File: src/rtl/dac_stream_pkg.sv
// rtl/dac_stream_pkg.sv - shared constants and types for the I2S DAC output stage
package dac_stream_pkg;

    localparam int FRAME_SLOTS     = 32;
    localparam int LEFT_SLOTS      = 16;
    localparam int MIN_HALF_PERIOD = 2;
    localparam int LOAD_SLOT       = 1;
    localparam int LR_SWITCH_SLOT  = 16;

    typedef logic signed [15:0] sample_t;

endpackage

File: src/rtl/dac_stream_tx_if.sv
// rtl/dac_stream_tx_if.sv - sample handshake between the ANC core and the DAC output stage
interface dac_stream_tx_if;
    import dac_stream_pkg::*;

    logic    sample_vld;
    sample_t sample;
    logic    sample_rdy;

    modport master (output sample_vld, output sample, input sample_rdy);
    modport slave  (input sample_vld, input sample, output sample_rdy);

endinterface

File: src/rtl/tx_sample_fifo.sv
// rtl/tx_sample_fifo.sv - synchronous FIFO with wrap-bit pointers and occupancy output
module tx_sample_fifo #(
    parameter int DATA_W = 16,
    parameter int DEPTH  = 4
) (
    input  logic                     clk,
    input  logic                     rst,
    input  logic                     push,
    input  logic [DATA_W-1:0]        din,
    input  logic                     pop,
    output logic [DATA_W-1:0]        rd_data,
    output logic                     full,
    output logic                     empty,
    output logic [$clog2(DEPTH):0]   level
);
    localparam int AW = $clog2(DEPTH);

    logic [AW:0]       wptr_q, wptr_d;
    logic [AW:0]       rptr_q, rptr_d;
    logic [DATA_W-1:0] mem_q [DEPTH];
    logic [DATA_W-1:0] mem_d [DEPTH];
    logic              do_push;
    logic              do_pop;

    // Pointers share the index bits; the extra top bit tells full from empty.
    assign full    = (wptr_q[AW] != rptr_q[AW]) && (wptr_q[AW-1:0] == rptr_q[AW-1:0]);
    assign empty   = (wptr_q == rptr_q);
    assign level   = wptr_q - rptr_q;
    assign rd_data = mem_q[rptr_q[AW-1:0]];
    assign do_push = push && !full;
    assign do_pop  = pop && !empty;

    always_comb begin
        wptr_d = wptr_q;
        rptr_d = rptr_q;
        mem_d  = mem_q;
        if (do_push) begin
            mem_d[wptr_q[AW-1:0]] = din;
            wptr_d = wptr_q + 1'b1;
        end
        if (do_pop) begin
            rptr_d = rptr_q + 1'b1;
        end
    end

    always_ff @(posedge clk) begin
        if (rst) begin
            wptr_q <= '0;
            rptr_q <= '0;
        end else begin
            wptr_q <= wptr_d;
            rptr_q <= rptr_d;
        end
    end

    always_ff @(posedge clk) begin
        mem_q <= mem_d;
    end

endmodule

File: src/rtl/dac_stream_tx.sv
// rtl/dac_stream_tx.sv - buffers ANC samples and serialises them as I2S stereo frames
module dac_stream_tx
    import dac_stream_pkg::*;
#(
    parameter int DATA_W     = 16,
    parameter int FIFO_DEPTH = 4,
    parameter int PERIOD_W   = 8
) (
    input  logic                          clk,
    input  logic                          rst,
    dac_stream_tx_if.slave                smp,
    input  logic [PERIOD_W-1:0]           bclk_period,
    output logic                          bclk,
    output logic                          lr_clk,
    output logic                          dout,
    output logic [$clog2(FIFO_DEPTH):0]   fifo_level,
    output logic                          underflow,
    output logic                          overflow
);
    localparam int SLOT_W = $clog2(FRAME_SLOTS);
    localparam int SR_W   = 2 * DATA_W;

    logic [PERIOD_W-1:0] hp;
    logic                hp_wrap;
    logic [PERIOD_W-1:0] hp_cnt_q, hp_cnt_d;
    logic                bclk_q, bclk_d;
    logic                lr_clk_q, lr_clk_d;
    logic                dout_q, dout_d;
    logic [SLOT_W-1:0]   slot_q, slot_d;
    logic [SR_W-1:0]     shift_q, shift_d;
    logic [DATA_W-1:0]   last_q, last_d;
    logic                started_q, started_d;
    logic                underflow_q, underflow_d;
    logic                overflow_q, overflow_d;
    logic                fifo_pop;
    logic                fifo_full;
    logic                fifo_empty;
    logic [DATA_W-1:0]   fifo_word;

    tx_sample_fifo #(
        .DATA_W (DATA_W),
        .DEPTH  (FIFO_DEPTH)
    ) u_fifo (
        .clk     (clk),
        .rst     (rst),
        .push    (smp.sample_vld),
        .din     (smp.sample),
        .pop     (fifo_pop),
        .rd_data (fifo_word),
        .full    (fifo_full),
        .empty   (fifo_empty),
        .level   (fifo_level)
    );

    assign smp.sample_rdy = ~fifo_full;

    // >= rather than == so that shrinking the period mid-count wraps at once.
    assign hp      = (bclk_period < PERIOD_W'(MIN_HALF_PERIOD)) ? PERIOD_W'(MIN_HALF_PERIOD) : bclk_period;
    assign hp_wrap = (hp_cnt_q >= hp - PERIOD_W'(1));

    always_comb begin
        hp_cnt_d    = hp_cnt_q + PERIOD_W'(1);
        bclk_d      = bclk_q;
        lr_clk_d    = lr_clk_q;
        dout_d      = dout_q;
        slot_d      = slot_q;
        shift_d     = shift_q;
        last_d      = last_q;
        started_d   = started_q;
        underflow_d = underflow_q;
        overflow_d  = overflow_q || (smp.sample_vld && fifo_full);
        fifo_pop    = 1'b0;

        if (hp_wrap) begin
            hp_cnt_d = '0;
            bclk_d   = ~bclk_q;
        end

        // Everything frame-related moves on the bclk falling toggle.
        if (hp_wrap && bclk_q) begin
            slot_d   = slot_q + SLOT_W'(1);
            lr_clk_d = (slot_d >= SLOT_W'(LR_SWITCH_SLOT));
            if (slot_d == SLOT_W'(LOAD_SLOT)) begin
                if (!fifo_empty) begin
                    fifo_pop  = 1'b1;
                    shift_d   = {fifo_word, fifo_word};
                    last_d    = fifo_word;
                    started_d = 1'b1;
                end else if (started_q) begin
                    shift_d     = {last_q, last_q};
                    underflow_d = 1'b1;
                end else begin
                    shift_d = '0;
                end
            end else begin
                shift_d = {shift_q[SR_W-2:0], 1'b0};
            end
            dout_d = shift_d[SR_W-1];
        end
    end

    always_ff @(posedge clk) begin
        if (rst) begin
            hp_cnt_q    <= '0;
            bclk_q      <= 1'b0;
            lr_clk_q    <= 1'b0;
            dout_q      <= 1'b0;
            slot_q      <= '0;
            shift_q     <= '0;
            last_q      <= '0;
            started_q   <= 1'b0;
            underflow_q <= 1'b0;
            overflow_q  <= 1'b0;
        end else begin
            hp_cnt_q    <= hp_cnt_d;
            bclk_q      <= bclk_d;
            lr_clk_q    <= lr_clk_d;
            dout_q      <= dout_d;
            slot_q      <= slot_d;
            shift_q     <= shift_d;
            last_q      <= last_d;
            started_q   <= started_d;
            underflow_q <= underflow_d;
            overflow_q  <= overflow_d;
        end
    end

    assign bclk      = bclk_q;
    assign lr_clk    = lr_clk_q;
    assign dout      = dout_q;
    assign underflow = underflow_q;
    assign overflow  = overflow_q;

endmodule

File: src/flat_wrapper.sv
// flat-port wrapper written by rule: the top's interface ports become plain ports
module dac_stream_tx_flat import dac_stream_pkg::*;
#(
    parameter int DATA_W     = 16,
    parameter int FIFO_DEPTH = 4,
    parameter int PERIOD_W   = 8
)
  (clk, rst, bclk_period, bclk, lr_clk, dout, fifo_level, underflow, overflow, smp_sample_vld, smp_sample, smp_sample_rdy);
  dac_stream_tx_if smp_i ();
  input  logic clk;
  input  logic rst;
  input  logic [PERIOD_W-1:0] bclk_period;
  output logic bclk;
  output logic lr_clk;
  output logic dout;
  output logic [$clog2(FIFO_DEPTH):0] fifo_level;
  output logic underflow;
  output logic overflow;
  input wire logic [$bits(smp_i.sample_vld)-1:0] smp_sample_vld;
  input wire logic [$bits(smp_i.sample)-1:0] smp_sample;
  output wire logic [$bits(smp_i.sample_rdy)-1:0] smp_sample_rdy;
  assign smp_i.sample_vld = smp_sample_vld;
  assign smp_i.sample = smp_sample;
  assign smp_sample_rdy = smp_i.sample_rdy;
  dac_stream_tx #(.DATA_W(DATA_W), .FIFO_DEPTH(FIFO_DEPTH), .PERIOD_W(PERIOD_W)) u_core (.clk(clk), .rst(rst), .smp(smp_i), .bclk_period(bclk_period), .bclk(bclk), .lr_clk(lr_clk), .dout(dout), .fifo_level(fifo_level), .underflow(underflow), .overflow(overflow));
endmodule
File: config.mk
export PLATFORM = asap7
export DESIGN_NAME = dac_stream_tx_flat
export DESIGN_NICKNAME = d
export VERILOG_FILES = /design/src/rtl/dac_stream_pkg.sv /design/src/rtl/dac_stream_tx_if.sv /design/src/rtl/tx_sample_fifo.sv /design/src/rtl/dac_stream_tx.sv /design/src/flat_wrapper.sv
export SDC_FILE = /design/constraint.sdc
export NUM_CORES = 1
export LEC_CHECK = 0
export BUFFER_PORTS_ARGS = -buffer_cell BUFx2_ASAP7_75t_R
export CORE_MARGIN = 1
export CORE_UTILIZATION = 55
export CORNER = TC
export DETAILED_ROUTE_END_ITERATION = 8
export HOLD_SLACK_MARGIN = 6.0
export MAX_ROUTING_LAYER = M5
export PLACE_DENSITY_LB_ADDON = 0.25
export REMOVE_ABC_BUFFERS = 1
export SYNTH_ARGS = -nofsm -noshare
export SYNTH_HDL_FRONTEND = slang
export SYNTH_SLANG_ARGS = --single-unit
export TNS_END_PERCENT = 100
File: constraint.sdc
# times in ps, capacitances in fF
create_clock -name clk -period 520 [get_ports clk]
set_clock_uncertainty 15 [all_clocks]
set_input_delay 104 -clock clk [delete_from_list [all_inputs] [get_ports clk]]
set_output_delay 104 -clock clk [all_outputs]
set_load 3 [all_outputs]
File: asap7_excerpts/config.mk
# Excerpt of asap7/config.mk
# The design's config.mk overrides what is set with ?=.
export DONT_USE_CELLS          = *x1p*_ASAP7* *xp*_ASAP7*
export DONT_USE_CELLS          += SDF* ICG*
export IO_PLACER_H             ?= M4
export IO_PLACER_V             ?= M5
export MIN_ROUTING_LAYER       ?= M2
export MIN_CLK_ROUTING_LAYER   ?= M4
export MAX_ROUTING_LAYER       ?= M7
File: asap7_excerpts/tech.lef
# Excerpt of asap7/lef/asap7_tech_1x_201209.lef
LAYER M1
  TYPE ROUTING ;
  DIRECTION VERTICAL ;
  PITCH 0.036 ;
  WIDTH 0.018 ;
END M1
LAYER M2
  TYPE ROUTING ;
  DIRECTION HORIZONTAL ;
  WIDTH 0.018 ;
  PITCH 0.045 0.036 ;
END M2
LAYER M3
  TYPE ROUTING ;
  DIRECTION VERTICAL ;
  PITCH 0.036 ;
  WIDTH 0.018 ;
END M3
LAYER M4
  TYPE ROUTING ;
  DIRECTION HORIZONTAL ;
  PITCH 0.048 ;
  WIDTH 0.024 ;
END M4
LAYER M5
  TYPE ROUTING ;
  DIRECTION VERTICAL ;
  PITCH 0.048 ;
  WIDTH 0.024 ;
END M5
LAYER M6
  TYPE ROUTING ;
  DIRECTION HORIZONTAL ;
  PITCH 0.064 ;
  WIDTH 0.032 ;
END M6
LAYER M7
  TYPE ROUTING ;
  DIRECTION VERTICAL ;
  PITCH 0.064 ;
  WIDTH 0.032 ;
  TYPE ROUTING ;
  DIRECTION VERTICAL ;
END M7
# Excerpt of asap7/lef/asap7sc7p5t_28_R_1x_220121a.lef
SITE asap7sc7p5t
  CLASS CORE ;
  SIZE 0.054 BY 0.270 ;
END asap7sc7p5t
File: asap7_excerpts/setRC.tcl
# Excerpt of asap7/setRC.tcl
# kohm/um and fF/um, for estimates until the routed wires are extracted.
set_layer_rc -layer M2 -resistance 4.62311E-02 -capacitance 1.84542E-01
set_layer_rc -layer M3 -resistance 3.63251E-02 -capacitance 1.53955E-01
set_layer_rc -layer M4 -resistance 2.03083E-02 -capacitance 1.89434E-01
set_layer_rc -layer M5 -resistance 1.93005E-02 -capacitance 1.71593E-01
set_layer_rc -layer M6 -resistance 1.18619E-02 -capacitance 1.76146E-01
set_layer_rc -layer M7 -resistance 1.25311E-02 -capacitance 1.47030E-01
set_wire_rc -signal -resistance 3.23151E-02 -capacitance 1.73323E-01
set_wire_rc -clock -resistance 5.13971E-02 -capacitance 1.44549E-01
File: asap7_excerpts/cells.lib
/* An excerpt, not the whole library; the values are those that the flow read. Cells: for some kinds
   of gate, the type with the most total area after synthesis (run 1). Some cells of the worst setup
   path after synthesis (run 1) are included. Delay tables are given for some arcs of that path.
   Units and nominal conditions, the same in each file, are given once. Everything else is left out.
   */
/* asap7/lib/NLDM/asap7sc7p5t_AO_RVT_TT_nldm_211120.lib.gz */
library (asap7sc7p5t_AO_RVT_TT_nldm_211120) {
  delay_model : table_lookup;
  capacitive_load_unit (1,ff);
  leakage_power_unit : "1pW";
  time_unit : "1ps";
  voltage_unit : "1V";
  nom_temperature : 25;
  nom_voltage : 0.7;
  operating_conditions (PVT_0P7V_25C) {
    process : 1;
    temperature : 25;
    voltage : 0.7;
  }
  cell (AO21x1_ASAP7_75t_R) {
    area : 0.08748;
    leakage_power () {
      value : 121.333;
    }
    pin (Y) {
      direction : output;
      function : "(A1 * A2) + (B)";
    }
    pin (A1) {
      direction : input;
      capacitance : 0.556025;
    }
    pin (A2) {
      direction : input;
      capacitance : 0.57002;
    }
    pin (B) {
      direction : input;
      capacitance : 0.570737;
    }
  }
}
/* asap7/lib/NLDM/asap7sc7p5t_INVBUF_RVT_TT_nldm_220122.lib.gz */
library (asap7sc7p5t_INVBUF_RVT_TT_nldm_211120) {
  lu_table_template (delay_template_7x7_x1) {
    variable_1 : input_net_transition;
    variable_2 : total_output_net_capacitance;
  }
  cell (BUFx6f_ASAP7_75t_R) {
    area : 0.1458;
    pin (Y) {
      direction : output;
      function : "A";
      timing () {
        related_pin : "A";
        timing_sense : positive_unate;
        timing_type : combinational;
        cell_fall (delay_template_7x7_x1) {
          index_1 ("5, 10, 20, 40, 80, 160, 320");
          index_2 ("2.88, 5.76, 11.52, 23.04, 46.08, 92.16, 184.32");
          values ( \
            "15.8558, 18.1043, 21.8641, 28.5753, 41.4033, 66.7055, 117.228", \
            "17.6858, 19.9362, 23.7036, 30.4251, 43.2495, 68.5685, 119.083", \
            "21.2604, 23.4789, 27.2467, 33.9522, 46.7578, 72.028, 122.543", \
            "27.2737, 29.6023, 33.501, 40.2615, 53.0502, 78.4474, 128.971", \
            "35.5785, 38.1133, 42.1747, 49.1103, 61.9839, 87.2891, 137.748", \
            "46.8189, 49.6562, 54.0969, 61.3466, 74.2953, 99.6163, 150.213", \
            "62.2754, 65.5446, 70.569, 78.3292, 91.6669, 116.761, 167" \
          );
        }
      }
    }
    pin (A) {
      direction : input;
      capacitance : 1.20287;
    }
  }
}
/* asap7/lib/NLDM/asap7sc7p5t_OA_RVT_TT_nldm_211120.lib.gz */
library (asap7sc7p5t_OA_RVT_TT_nldm_211120) {
  cell (OA211x2_ASAP7_75t_R) {
    area : 0.11664;
    leakage_power () {
      value : 158.446;
    }
    pin (Y) {
      direction : output;
      function : "(A1 * B * C) + (A2 * B * C)";
    }
    pin (A1) {
      direction : input;
      capacitance : 0.488092;
    }
    pin (A2) {
      direction : input;
      capacitance : 0.516908;
    }
    pin (B) {
      direction : input;
      capacitance : 0.393812;
    }
    pin (C) {
      direction : input;
      capacitance : 0.404454;
    }
  }
}
/* asap7/lib/NLDM/asap7sc7p5t_SEQ_RVT_TT_nldm_220123.lib */
library (asap7sc7p5t_SEQ_RVT_TT_nldm_220123) {
  cell (DFFHQNx1_ASAP7_75t_R) {
    area : 0.2916;
    leakage_power () {
      value : 229.737;
    }
    pin (QN) {
      direction : output;
      function : "IQN";
    }
    pin (CLK) {
      direction : input;
      capacitance : 0.474736;
    }
    pin (D) {
      direction : input;
      capacitance : 0.558822;
    }
    ff (IQN,IQNN) {
      clocked_on : "CLK";
      next_state : "!D";
    }
  }
}
/* asap7/lib/NLDM/asap7sc7p5t_SIMPLE_RVT_TT_nldm_211120.lib.gz */
library (asap7sc7p5t_SIMPLE_RVT_TT_nldm_211120) {
  lu_table_template (delay_template_7x7_x1) {
    variable_1 : input_net_transition;
    variable_2 : total_output_net_capacitance;
  }
  cell (NOR2x1_ASAP7_75t_R) {
    area : 0.08748;
    leakage_power () {
      value : 82.0628;
    }
    pin (Y) {
      direction : output;
      function : "(!A * !B)";
    }
    pin (A) {
      direction : input;
      capacitance : 1.00136;
    }
    pin (B) {
      direction : input;
      capacitance : 1.01718;
    }
  }
  cell (OR3x1_ASAP7_75t_R) {
    area : 0.08748;
    pin (Y) {
      direction : output;
      function : "(A) + (B) + (C)";
      timing () {
        related_pin : "C";
        timing_sense : positive_unate;
        timing_type : combinational;
        cell_fall (delay_template_7x7_x1) {
          index_1 ("5, 10, 20, 40, 80, 160, 320");
          index_2 ("0.72, 1.44, 2.88, 5.76, 11.52, 23.04, 46.08");
          values ( \
            "27.9606, 31.5357, 37.4773, 47.77, 66.8839, 104.335, 178.991", \
            "29.074, 32.6708, 38.621, 48.8835, 68.0187, 105.477, 180.134", \
            "31.1625, 34.7543, 40.6799, 50.9759, 70.111, 107.56, 182.219", \
            "34.8504, 38.4776, 44.4442, 54.7112, 73.8859, 111.315, 185.969", \
            "40.131, 43.9123, 50.0861, 60.5315, 79.814, 117.305, 191.944", \
            "47.9471, 51.9898, 58.5046, 69.3361, 88.8213, 126.511, 201.259", \
            "60.1479, 64.6324, 71.6151, 82.9485, 102.859, 140.383, 215.225" \
          );
        }
      }
    }
    pin (A) {
      direction : input;
      capacitance : 0.591509;
    }
    pin (B) {
      direction : input;
      capacitance : 0.553062;
    }
    pin (C) {
      direction : input;
      capacitance : 0.553348;
    }
  }
}
## Use of the excerpt's cells after synthesis (run 1)

Cells by type:

| library cell | number | area (um^2) |
|---|---|---|
| DFFHQNx1 | 135 | 39.366 |
| AO21x1 | 102 | 8.923 |
| NOR2x1 | 73 | 6.386 |
| OA211x2 | 38 | 4.432 |
| OR3x1 | 19 | 1.662 |
| BUFx6f | 2 | 0.292 |
| types not in the excerpt (27) | 311 | 33.549 |
| total | 680 | 94.610 |

## Cell delays on the worst setup path before layout (run 1)

No wires, ideal clock.

- Path type: input to register
- Input arrival: 104.0 ps

Arc by arc:

| library cell | timing arc | transitions | slew at the input (ps) | fanout | load (fF) | cell delay (ps) |
|---|---|---|---|---|---|---|
| BUFx3 | A -> Y | fall -> fall | 0.0 | 7 | 5.43 | 20.5 |
| OR3x1 | C -> Y | fall -> fall | 16.8 | 5 | 3.76 | 43.1 |
| OA211x2 | A2 -> Y | fall -> fall | 31.7 | 2 | 1.43 | 39.7 |
| OR4x1 | C -> Y | fall -> fall | 15.6 | 1 | 0.39 | 36.3 |
| OA211x2 | B -> Y | fall -> fall | 11.9 | 2 | 1.14 | 36.6 |
| OR3x1 | A -> Y | fall -> fall | 14.6 | 2 | 1.98 | 33.9 |
| AND2x4 | B -> Y | fall -> fall | 20.3 | 7 | 6.01 | 27.0 |
| BUFx6f | A -> Y | fall -> fall | 14.9 | 10 | 5.99 | 21.8 |
| OR4x1 | C -> Y | fall -> fall | 11.6 | 1 | 0.99 | 38.9 |
| NAND2x1 | B -> Y | fall -> rise | 16.0 | 1 | 0.56 | 11.3 |

- Data arrival time: 413.1 ps
- Required time: 484.6 ps
- Slack: 71.5 ps

==> results of run 1 <==
-- sequential cells by signal, indices dropped and copies added, names as in the netlist --
signal and cells:
u_core.bclk 1, u_core.hp_cnt_q 8, u_core.u_fifo.mem_q 64, u_core.last_q 16, u_core.slot_q 5, u_core.underflow 1, u_core.overflow 1, u_core.shift_q 31
u_core.u_fifo.wptr_q 3, u_core.u_fifo.rptr_q 3, u_core.started_q 1, u_core.dout 1
-- power by group through the flow --
stage / logic [W] / registers, W / clock network, W
6_report: 0.000190 / 0.000452 / 0.000417
5_1_grt: 0.000200 / 0.000455 / 0.000429
3_3_place_gp: 0.000186 / 0.000460 / 0
3_5_place_dp: 0.000188 / 0.000461 / 0
2_1_floorplan: 0.000165 / 0.000457 / 0
4_1_cts: 0.000190 / 0.000452 / 0.000420
-- worst max-delay path: stages (launching register included) --
cell and delay [ps]:
DFFHQNx1 48, BUFx3 36, INVx1 24, NAND2x1 15, FAx1 28, XNOR2x2 43, BUFx2 24
-- final timing paths --
kind | from | to | depth (start not counted)
setup / recovery | u_core.u_fifo.rptr_q[0]$_SDFFE_PP0P_ | fifo_level[2] | 6
hold / removal | smp_sample[11] | u_core.u_fifo.mem_q[43]$_DFFE_PP_ | 2
setup reg to reg | u_core.hp_cnt_q[0]$_SDFF_PP0_ | u_core.last_q[14]$_SDFFE_PP0P_ | 9
hold reg to reg | u_core.shift_q[0]$_SDFFE_PP0P_ | u_core.shift_q[0]$_SDFFE_PP0P_ | 1
-- metrics by stage --
| stage | instances | area, um2 | util | hold slack (ps) |
|---|---|---|---|---|
| final | 804 | 105 | 0.617 | 30.2 |
| after global routing | 804 | 105 | 0.617 | 25.4 |
| after CTS | 804 | 105 | 0.617 | 29.1 |
| after detailed placement | 773 | 97.3 | 0.574 | 38.4 |
| after global placement | 773 | 97.3 | 0.574 | 37.4 |
| after floorplan | 628 | 90.5 | - | 35.4 |
-- logic make-up (layout without fill, tap and decap cells) --
| group | after synthesis | in the layout |
|---|---|---|
| AO/OA/AOI/OAI | 264 | 264 |
| XOR/XNOR | 11 | 11 |
| adder cells (fa/ha/maj) | 1 | 1 |
| buffers and inverters | 77 | 105 |
| flip-flops | 135 | 135 |
| AND/OR/NAND/NOR | 192 | 192 |
-- cells in the final DEF (no fill, tap or decap), types with 2 or more instances in the layout --
cell,instances
AND3x1,11
BUFx6f,3
AOI211x1,47
OA22x2,17
AOI21x1,4
OA211x2,38
OR5x1,2
OR3x1,19
XOR2x2,5
XNOR2x2,6
AND4x1,3
NOR2x1,73
BUFx10,20
NOR3x1,3
AND2x2,40
AND5x1,2
OA31x2,2
BUFx24,6
BUFx4f,2
AND2x4,2
BUFx2,35
INVx1,25
OA21x2,41
OR2x2,22
NAND2x1,10
OR4x1,4
AO21x1,102
BUFx3,11
DFFHQNx1,135
OAI21x1,10
-- final cells by class --
cell class | count | area share
Multi-Input combinational cell | 468 | 0.479
Tap cell | 96 | 0.0268
Clock inverter | 2 | 0.00181
Inverter | 25 | 0.0105
Clock buffer | 29 | 0.0674
Sequential cell | 135 | 0.377
Timing Repair Buffer | 49 | 0.0378
-- layer usage --
metal	part of all wire	up-vias
M4	0.064	42
M7	0	-
M2	0.42	3328
M5	0.023	0
M6	0	0
M3	0.49	245
M1	-	2434
==> impl_metrics.toml, run 1 <==
[run_status]
status = "completed"

[logic_synthesis]
netlist_instances = 680
synth_top_area_cell = "DFFHQNx1"
syn_area_per_cell_um2 = 0.139
synth_most_common_cell = "DFFHQNx1"
synth_comb_area_leader = "compound AO/OA/AOI/OAI gates"
ys.flop_type = "DFFHQNx1"
synthSimpleGateAreaFrac = 0.184
synth_xor_area_frac = 0.0186
yosysWarnings = 1
async_reset_ff_frac = 0
synth-seq-cells = 135
synth-compound-area-share = 0.325
yosysSeqAreaShare = 0.416
synth.top_cells.by_count = "DFFHQNx1, AO21x1, NOR2x1"
yosysTopAreaCellShare = 0.416
synth_area_leaders = "DFFHQNx1, AO21x1, AOI211x1"
synthAdderAreaFrac = 0.00216
ys_types = 33
syn_area_um2 = 94.6

[routing]
drt-total-wl_mm = 1.59
wl_per_cell_um = 1.98
dr_wl_m3_um = 785
dr_wl_m4_um = 101
vias = 6049
drtIter0Drc = 141
ant_nets = 0
first_pass_iters = 3
drc = 0
wl_m2_um = 667
routed_via_density = 7.52

[clock_network]
cts.repair.resized = 0
cts_hold_buf = 0
cts_made_buffers = 17
postCtsSetupBuffers = 0
clock-sinks = 135
cts_tree = "built"
clock_latency_ps = 84
clkTransAtPathRegs_ps = 16
cts_root_buffer = "BUFx4"
clk_path_buf_depth = 2
h-tree-depth = 4

[power_and_ir_drop]
p_sw_frac = 0.229
finalPower_w = 0.00106
p_clk_frac = 0.394
power_frac_comb = 0.179
pwr_density_cell_mw_per_mm2 = 10100
leakage_nw = 92.8
irDropWorstVdd_v = 0.00328
p_sw_w = 0.000243
internal-power_w = 0.000816
pwr-share-seq = 0.427

[setup_path]
reg2reg_slack_ps = 107
worstPathArrival_ps = 305
end_kind = "output port"
startpoint_type = "flop"
cp_data_required_time_ps = 401
cp_max_fo = 21
setup.worst_path.class = "flop to output port"

[placement]
place_congestion = 0.615
dp_worst_setup_slack_ps = 36.2
hpwl_mm = 1.03
portBuffers = 35

[grt]
grt_max_degree = 37
grt_pass1_wl_mm = 2.66
grt_usage = 0.114
grt_overflow = 0
busiest_layer = "M2"
grt_pass1_vias = 5770
use_m4 = 0.0243
use_m2 = 0.205
grt_use_m3 = 0.175

[floorplan]
fp.dieArea_um2 = 228
core_um2 = 169
die_w_um = 15.1
initial_core_util = 0.559
ios = 36
rows = 48
die_h_um = 15.1

[timing]
report.final.slew_viol_count = 0
setup-violations-final = 0
setup_tns_ps = 0
max_slew_margin = 0.256
hold_violations = 0
max_freq_mhz = 2360
timing.final.ws_setup_ps = 95.8
fin_crit_ps = 424
tightest_slew_ps = 238
finalCritPeriodShare = 0.816
rsz0062_at_grt = "no"

[hold_path]
min_path_type = "primary input to flop"

[finish]
area_growth_pct = 10.5
ff_latch_area_um2 = 39.4
multiInputGateArea_um2 = 50.1
drive_gt1_frac = 0.359
fin_nets = 724
fillers = 836
antenna_cells = 0

[flow_run]
cap_violations = 0
(Power assumes the default switching activity.)
==> run 2, diff against run 1 <==
clock period = 350 ps   (was 520 ps; I/O delays follow)
==> run 2 against run 1 <==
Net effect:
- the flow now finishes with violations (negative setup slack)
- register-to-register slack got worse by 120 ps
- largest power group unchanged
- combinational power up 57%
- via count rose by 4.3%
- first-iteration DRC count down 4.3%
- sequential power increased by 48%
- routed wire length rose by 6.7%
- sequential share of layout area down 2.3 points
- setup slack got worse by 110 ps
- final area increased by 6.6%
- critical path depth is 4 higher
- non-clock buffer count grew 72
- cell count rose by 9.1%
==> impl_metrics.toml, run 2 (same netlist as run 1, synthesis figures left out) <==
[run_status]
status = "complete, but fails checks"
failed_checks = "negative setup slack"

[setup_path]
worstPathArrival_ps = 414
cp_data_required_time_ps = 399
startpoint_type = "flop"
cp_max_fo = 12
setup.worst_path.class = "flop to flop"
timing.rr.end = "u_core.last_q[5]$_SDFFE_PP0P_"
reg2reg_depth = 10
reg2reg_from = "u_core.hp_cnt_q[0]$_SDFF_PP0_"
reg2reg_slack_ps = -15
end_kind = "flop"

[routing]
ant_nets = 0
routed_via_density = 7.20
drc = 0
wl_per_cell_um = 1.93
drtIter0Drc = 135
first_pass_iters = 4
vias = 6312
drt-total-wl_mm = 1.70

[grt]
grt_pass1_wl_mm = 2.80
grt_pass1_vias = 6070
grt_overflow = 0
grt_usage = 0.121
grt_max_degree = 37

[floorplan]
die_h_um = 15.1
fp.dieArea_um2 = 228
rows = 48
initial_core_util = 0.559
die_w_um = 15.1
ios = 36
core_um2 = 169

[finish]
antenna_cells = 0
layout_common_cells = "DFFHQNx1, AO21x1, NOR2x1"
drive_gt1_frac = 0.424
fin_nets = 796
area_growth_pct = 17.8
regMostFlops = "u_core.u_fifo.mem_q"
instances_no_fill = 877
mostFrequentLayoutCell = "DFFHQNx1"
top_regs = "u_core.u_fifo.mem_q: 64 flops, u_core.shift_q: 31 flops, u_core.last_q: 16 flops"
largest_reg_flops = 64
fin_area_um2 = 111
fillers = 781

[flow_run]
cap_violations = 0

[hold_path]
min_path_type = "primary input to flop"
hold_path_end = "u_core.u_fifo.mem_q[27]$_DFFE_PP_"
whs_path_depth = 3
min-delay-start = "smp_sample[11]"

[clock_network]
clock_latency_ps = 85
cts_root_buffer = "BUFx4"
h-tree-depth = 4
cts_made_buffers = 17
clkTransAtPathRegs_ps = 16
clk_path_buf_depth = 2
cts_tree = "built"
clock-sinks = 135

[placement]
hpwl_mm = 1.15
dpl-instance-area_um2 = 102
dp_cells = 815
portBuffers = 35
place_congestion = 0.633

[timing]
hold_violations = 0
setup_tns_ps = -517
finalCritPeriodShare = 1.04
tightest_slew_ps = 99.1
rsz0062_at_grt = "yes"
max_freq_mhz = 2740
setup-violations-final = 57
timing.final.ws_setup_ps = -15.0
max_slew_margin = 0.690
hold_ws_ps = 12.1
report.final.slew_viol_count = 0
fin_crit_ps = 365

[power_and_ir_drop]
irDropWorstVdd_v = 0.00422
leakage_nw = 107
finalPower_w = 0.00152
pwr_density_cell_mw_per_mm2 = 13600
[run 2: changes by cell type in the layout (fill, tap and decap cells not counted), sizes merged]
| cell | delta |
|---|---|
| BUF | +68 |
| INV | +4 |
| CKINVDC | +1 |
[run 2: through the flow]
stage          worst slack (ps)   util
5_1_grt                   -23.4  0.658
3_5_place_dp              -62.4  0.600
4_1_cts                   -11.2  0.654
6_report                  -15.0  0.658
3_3_place_gp              -57.6  0.600
2_1_floorplan              -118      -
[run 2: worst max-delay path: stages, from the launching register on]
cell	delay, ps
DFFHQNx1	52
BUFx3	27
NAND2x1	17
NOR3x1	21
OR4x1	40
OA211x2	38
OR3x1	35
AND2x4	30
BUFx6f	27
OA21x2	26
AOI211x1	15
[run 2: area by class of cell]
type / instances / area (um2) / area share
clock buffer: 25 / 5.63 / 0.0505
multi-input combinational: 468 / 50.1 / 0.450
clock inverter: 7 / 0.948 / 0.00851
inverter: 25 / 1.15 / 0.0103
timing repair buffer: 121 / 11.4 / 0.102
tap: 96 / 2.80 / 0.0251
sequential: 135 / 39.4 / 0.353
[run 2: repair_timing]
| item | in CTS | in global routing |
|---|---|---|
| setup endpoints to repair | 55 | 60 |
| resized for setup | 14 | 6 |
| endpoints found under the hold margin | 66 | 0 |
| gates cloned | 1 | 0 |
| setup buffers | 11 | 2 |
| hold buffers | 17 | 0 |
| pin swaps | 9 | 6 |
[run 2: worst max path at each step]
stage / startpoint / end / slack (ps) / depth (start not counted)
2_1_floorplan: bclk_period[2] / u_core.started_q$_SDFFE_PP0P_ / -118 / 8
3_3_place_gp: bclk_period[1] / u_core.last_q[15]$_SDFFE_PP0P_ / -58 / 11
3_5_place_dp: bclk_period[2] / u_core.last_q[2]$_SDFFE_PP0P_ / -62 / 10
4_1_cts: u_core.hp_cnt_q[0]$_SDFF_PP0_ / u_core.last_q[4]$_SDFFE_PP0P_ / -11 / 9
5_1_grt: u_core.hp_cnt_q[1]$_SDFF_PP0_ / u_core.last_q[7]$_SDFFE_PP0P_ / -23 / 9
6_report: u_core.hp_cnt_q[0]$_SDFF_PP0_ / u_core.last_q[5]$_SDFFE_PP0P_ / -15 / 10
[run 2: where the power goes]
| group | switching (W) | leakage, nW | total (W) | internal, W |
|---|---|---|---|---|
| Combinational | 0.000118 | 66.8 | 0.000298 | 0.000180 |
| Clock | 0.000201 | 9.48 | 0.000552 | 0.000351 |
| Sequential | 0.0000588 | 30.3 | 0.000670 | 0.000611 |
[run 2: routing by layer]
layer | wire [um] | track usage | part of all wire
M2 | 689 | 0.215 | 0.41
M5 | 31 | 0.0220 | 0.018
M7 | 0 | - | 0
M3 | 859 | 0.187 | 0.51
M6 | 0 | - | 0
M4 | 115 | 0.0286 | 0.068
==> run 3, diff against run 2 <==
clock period = 360 ps   (was 350 ps; I/O delays follow)
==> run 3 against run 2 <==
Net effect:
- critical endpoint unchanged
- highest routed layer unchanged
- combinational power shrank 3%
- critical path depth shrank 1
- sequential cell count unchanged
- critical path type unchanged
- the run still ends with negative setup slack unresolved
==> impl_metrics.toml, run 3 (same netlist as run 1, synthesis figures left out) <==
[run_status]
status = "complete, but fails checks"
failed_checks = "negative setup slack"

[setup_path]
reg2reg_slack_ps = -6
cp_data_required_time_ps = 407
timing.rr.end = "u_core.last_q[5]$_SDFFE_PP0P_"
reg2reg_depth = 9
worstSetupStartpoint = "u_core.hp_cnt_q[1]$_SDFF_PP0_"
startpoint_type = "flop"
end_kind = "flop"
worstPathArrival_ps = 413
reg2reg_from = "u_core.hp_cnt_q[1]$_SDFF_PP0_"
cp-endpoint = "u_core.last_q[5]$_SDFFE_PP0P_"
cp_max_fo = 12
setup.worst_path.class = "flop to flop"

[flow_run]
cap_violations = 0

[timing]
finalCritPeriodShare = 1.02
fin_crit_ps = 366
rsz0062_at_grt = "yes"
hold_violations = 0
max_slew_margin = 0.694
report.final.slew_viol_count = 0
max_freq_mhz = 2730
timing.final.ws_setup_ps = -6.46
setup-violations-final = 37
tightest_slew_ps = 97.9

[grt]
grt_pass1_wl_mm = 2.82
grt_max_degree = 37
grt_pass1_vias = 6071
grt_overflow = 0
grt_usage = 0.122

[clock_network]
h-tree-depth = 4
clkTransAtPathRegs_ps = 15
cts_made_buffers = 17
clock_latency_ps = 83
cts_tree = "built"
cts_root_buffer = "BUFx4"
clock-sinks = 135
clk_path_buf_depth = 2

[finish]
fillers = 838
antenna_cells = 0
fin_area_um2 = 110
layout_common_cells = "DFFHQNx1, AO21x1, NOR2x1"
area_growth_pct = 16.1
fin_nets = 787
regMostFlops = "u_core.u_fifo.mem_q"
top_regs = "u_core.u_fifo.mem_q: 64 flops, u_core.shift_q: 31 flops, u_core.last_q: 16 flops"
mostFrequentLayoutCell = "DFFHQNx1"
drive_gt1_frac = 0.416
largest_reg_flops = 64
fin_util = 0.649

[power_and_ir_drop]
internal-power_w = 0.00112
p_clk_frac = 0.361
irDropWorstVdd_v = 0.00461
leakage_nw = 103
pwr_density_cell_mw_per_mm2 = 13400
p_sw_frac = 0.240
pwr-share-seq = 0.443
p_sw_w = 0.000354
power_frac_comb = 0.197

[routing]
routed_via_density = 7.30
drtIter0Drc = 190
ant_nets = 0
drt-total-wl_mm = 1.70
wl_per_cell_um = 1.96
vias = 6325
drc = 0
first_pass_iters = 4

[floorplan]
ios = 36
initial_core_util = 0.559
die_h_um = 15.1
fp.dieArea_um2 = 228
core_um2 = 169
rows = 48
die_w_um = 15.1

[placement]
portBuffers = 35
hpwl_mm = 1.13
place_congestion = 0.575
dpl-instance-area_um2 = 101

[hold_path]
min_path_type = "primary input to flop"
-- run 3: timing repair --
action	CTS	global route
setup endpoints to repair	24	63
gates resized for setup	7	7
hold buffers	16	0
hold endpoints to repair	64	0
pin swaps	3	5
cloned	1	0
setup buffers	8	3
-- run 3: worst min path at each step --
| stage | start | to | slack [ps] | depth (start not counted) |
|---|---|---|---|---|
| final | rst | u_core.shift_q[30]$_SDFFE_PP0P_ | 10 | 2 |
| after global routing | rst | u_core.shift_q[30]$_SDFFE_PP0P_ | 9 | 2 |
| after CTS | rst | u_core.shift_q[13]$_SDFFE_PP0P_ | 10 | 2 |
| after detailed placement | u_core.shift_q[0]$_SDFFE_PP0P_ | u_core.shift_q[0]$_SDFFE_PP0P_ | 37 | 1 |
| after global placement | u_core.shift_q[0]$_SDFFE_PP0P_ | u_core.shift_q[0]$_SDFFE_PP0P_ | 37 | 1 |
| after floorplan | u_core.shift_q[0]$_SDFFE_PP0P_ | u_core.shift_q[0]$_SDFFE_PP0P_ | 35 | 1 |
-- run 3: critical path, stage by stage (launching register included) --
cell and delay (ps):
DFFHQNx1 53, OR2x2 29, OA211x2 38, OR4x1 37, OA211x2 38, OR3x1 35
AND2x4 31, BUFx6f 26, OA21x2 25, AOI211x1 15
-- run 3: area by class of cell --
cell class | instances | area, um2 | share of cell area
Sequential cell | 135 | 39.4 | 0.358
Inverter | 25 | 1.15 | 0.0105
Timing Repair Buffer | 112 | 10.0 | 0.0912
Tap cell | 96 | 2.80 | 0.0255
Multi-Input combinational cell | 468 | 50.2 | 0.457
Clock buffer | 26 | 5.88 | 0.0535
Clock inverter | 5 | 0.437 | 0.00398
-- run 3: metal layers --
| layer | up-vias | routed length [um] | track usage |
|---|---|---|---|
| M1 | 2560 | - | - |
| M2 | 3466 | 692 | 0.218 |
| M3 | 262 | 847 | 0.188 |
| M4 | 37 | 117 | 0.0255 |
| M5 | 0 | 38 | 0.0247 |
| M6 | 0 | 0 | - |
| M7 | - | 0 | - |
-- run 3: through the flow --
stage | power (W) | TNS (ps) | setup slack [ps] | hold WS (ps) | std cells
final | 0.00147 | -111 | -6.46 | 9.90 | 867
after global routing | 0.00151 | -441 | -13.0 | 8.91 | 867
after CTS | 0.00148 | -5.41 | -1.12 | 10.4 | 865
after detailed placement | 0.000948 | -3026 | -52.6 | 37.2 | 809
after global placement | 0.000942 | -2790 | -48.8 | 36.9 | 809
after floorplan | 0.000899 | -8972 | -110 | 35.4 | 628
-- run 3: power groups by stage --
stage	Clock [W]	Combinational [W]	Sequential [W]
2_1_floorplan	0	0.000239	0.000661
3_5_place_dp	0	0.000282	0.000666
4_1_cts	0.000536	0.000289	0.000653
3_3_place_gp	0	0.000278	0.000664
5_1_grt	0.000549	0.000304	0.000657
6_report	0.000532	0.000290	0.000653
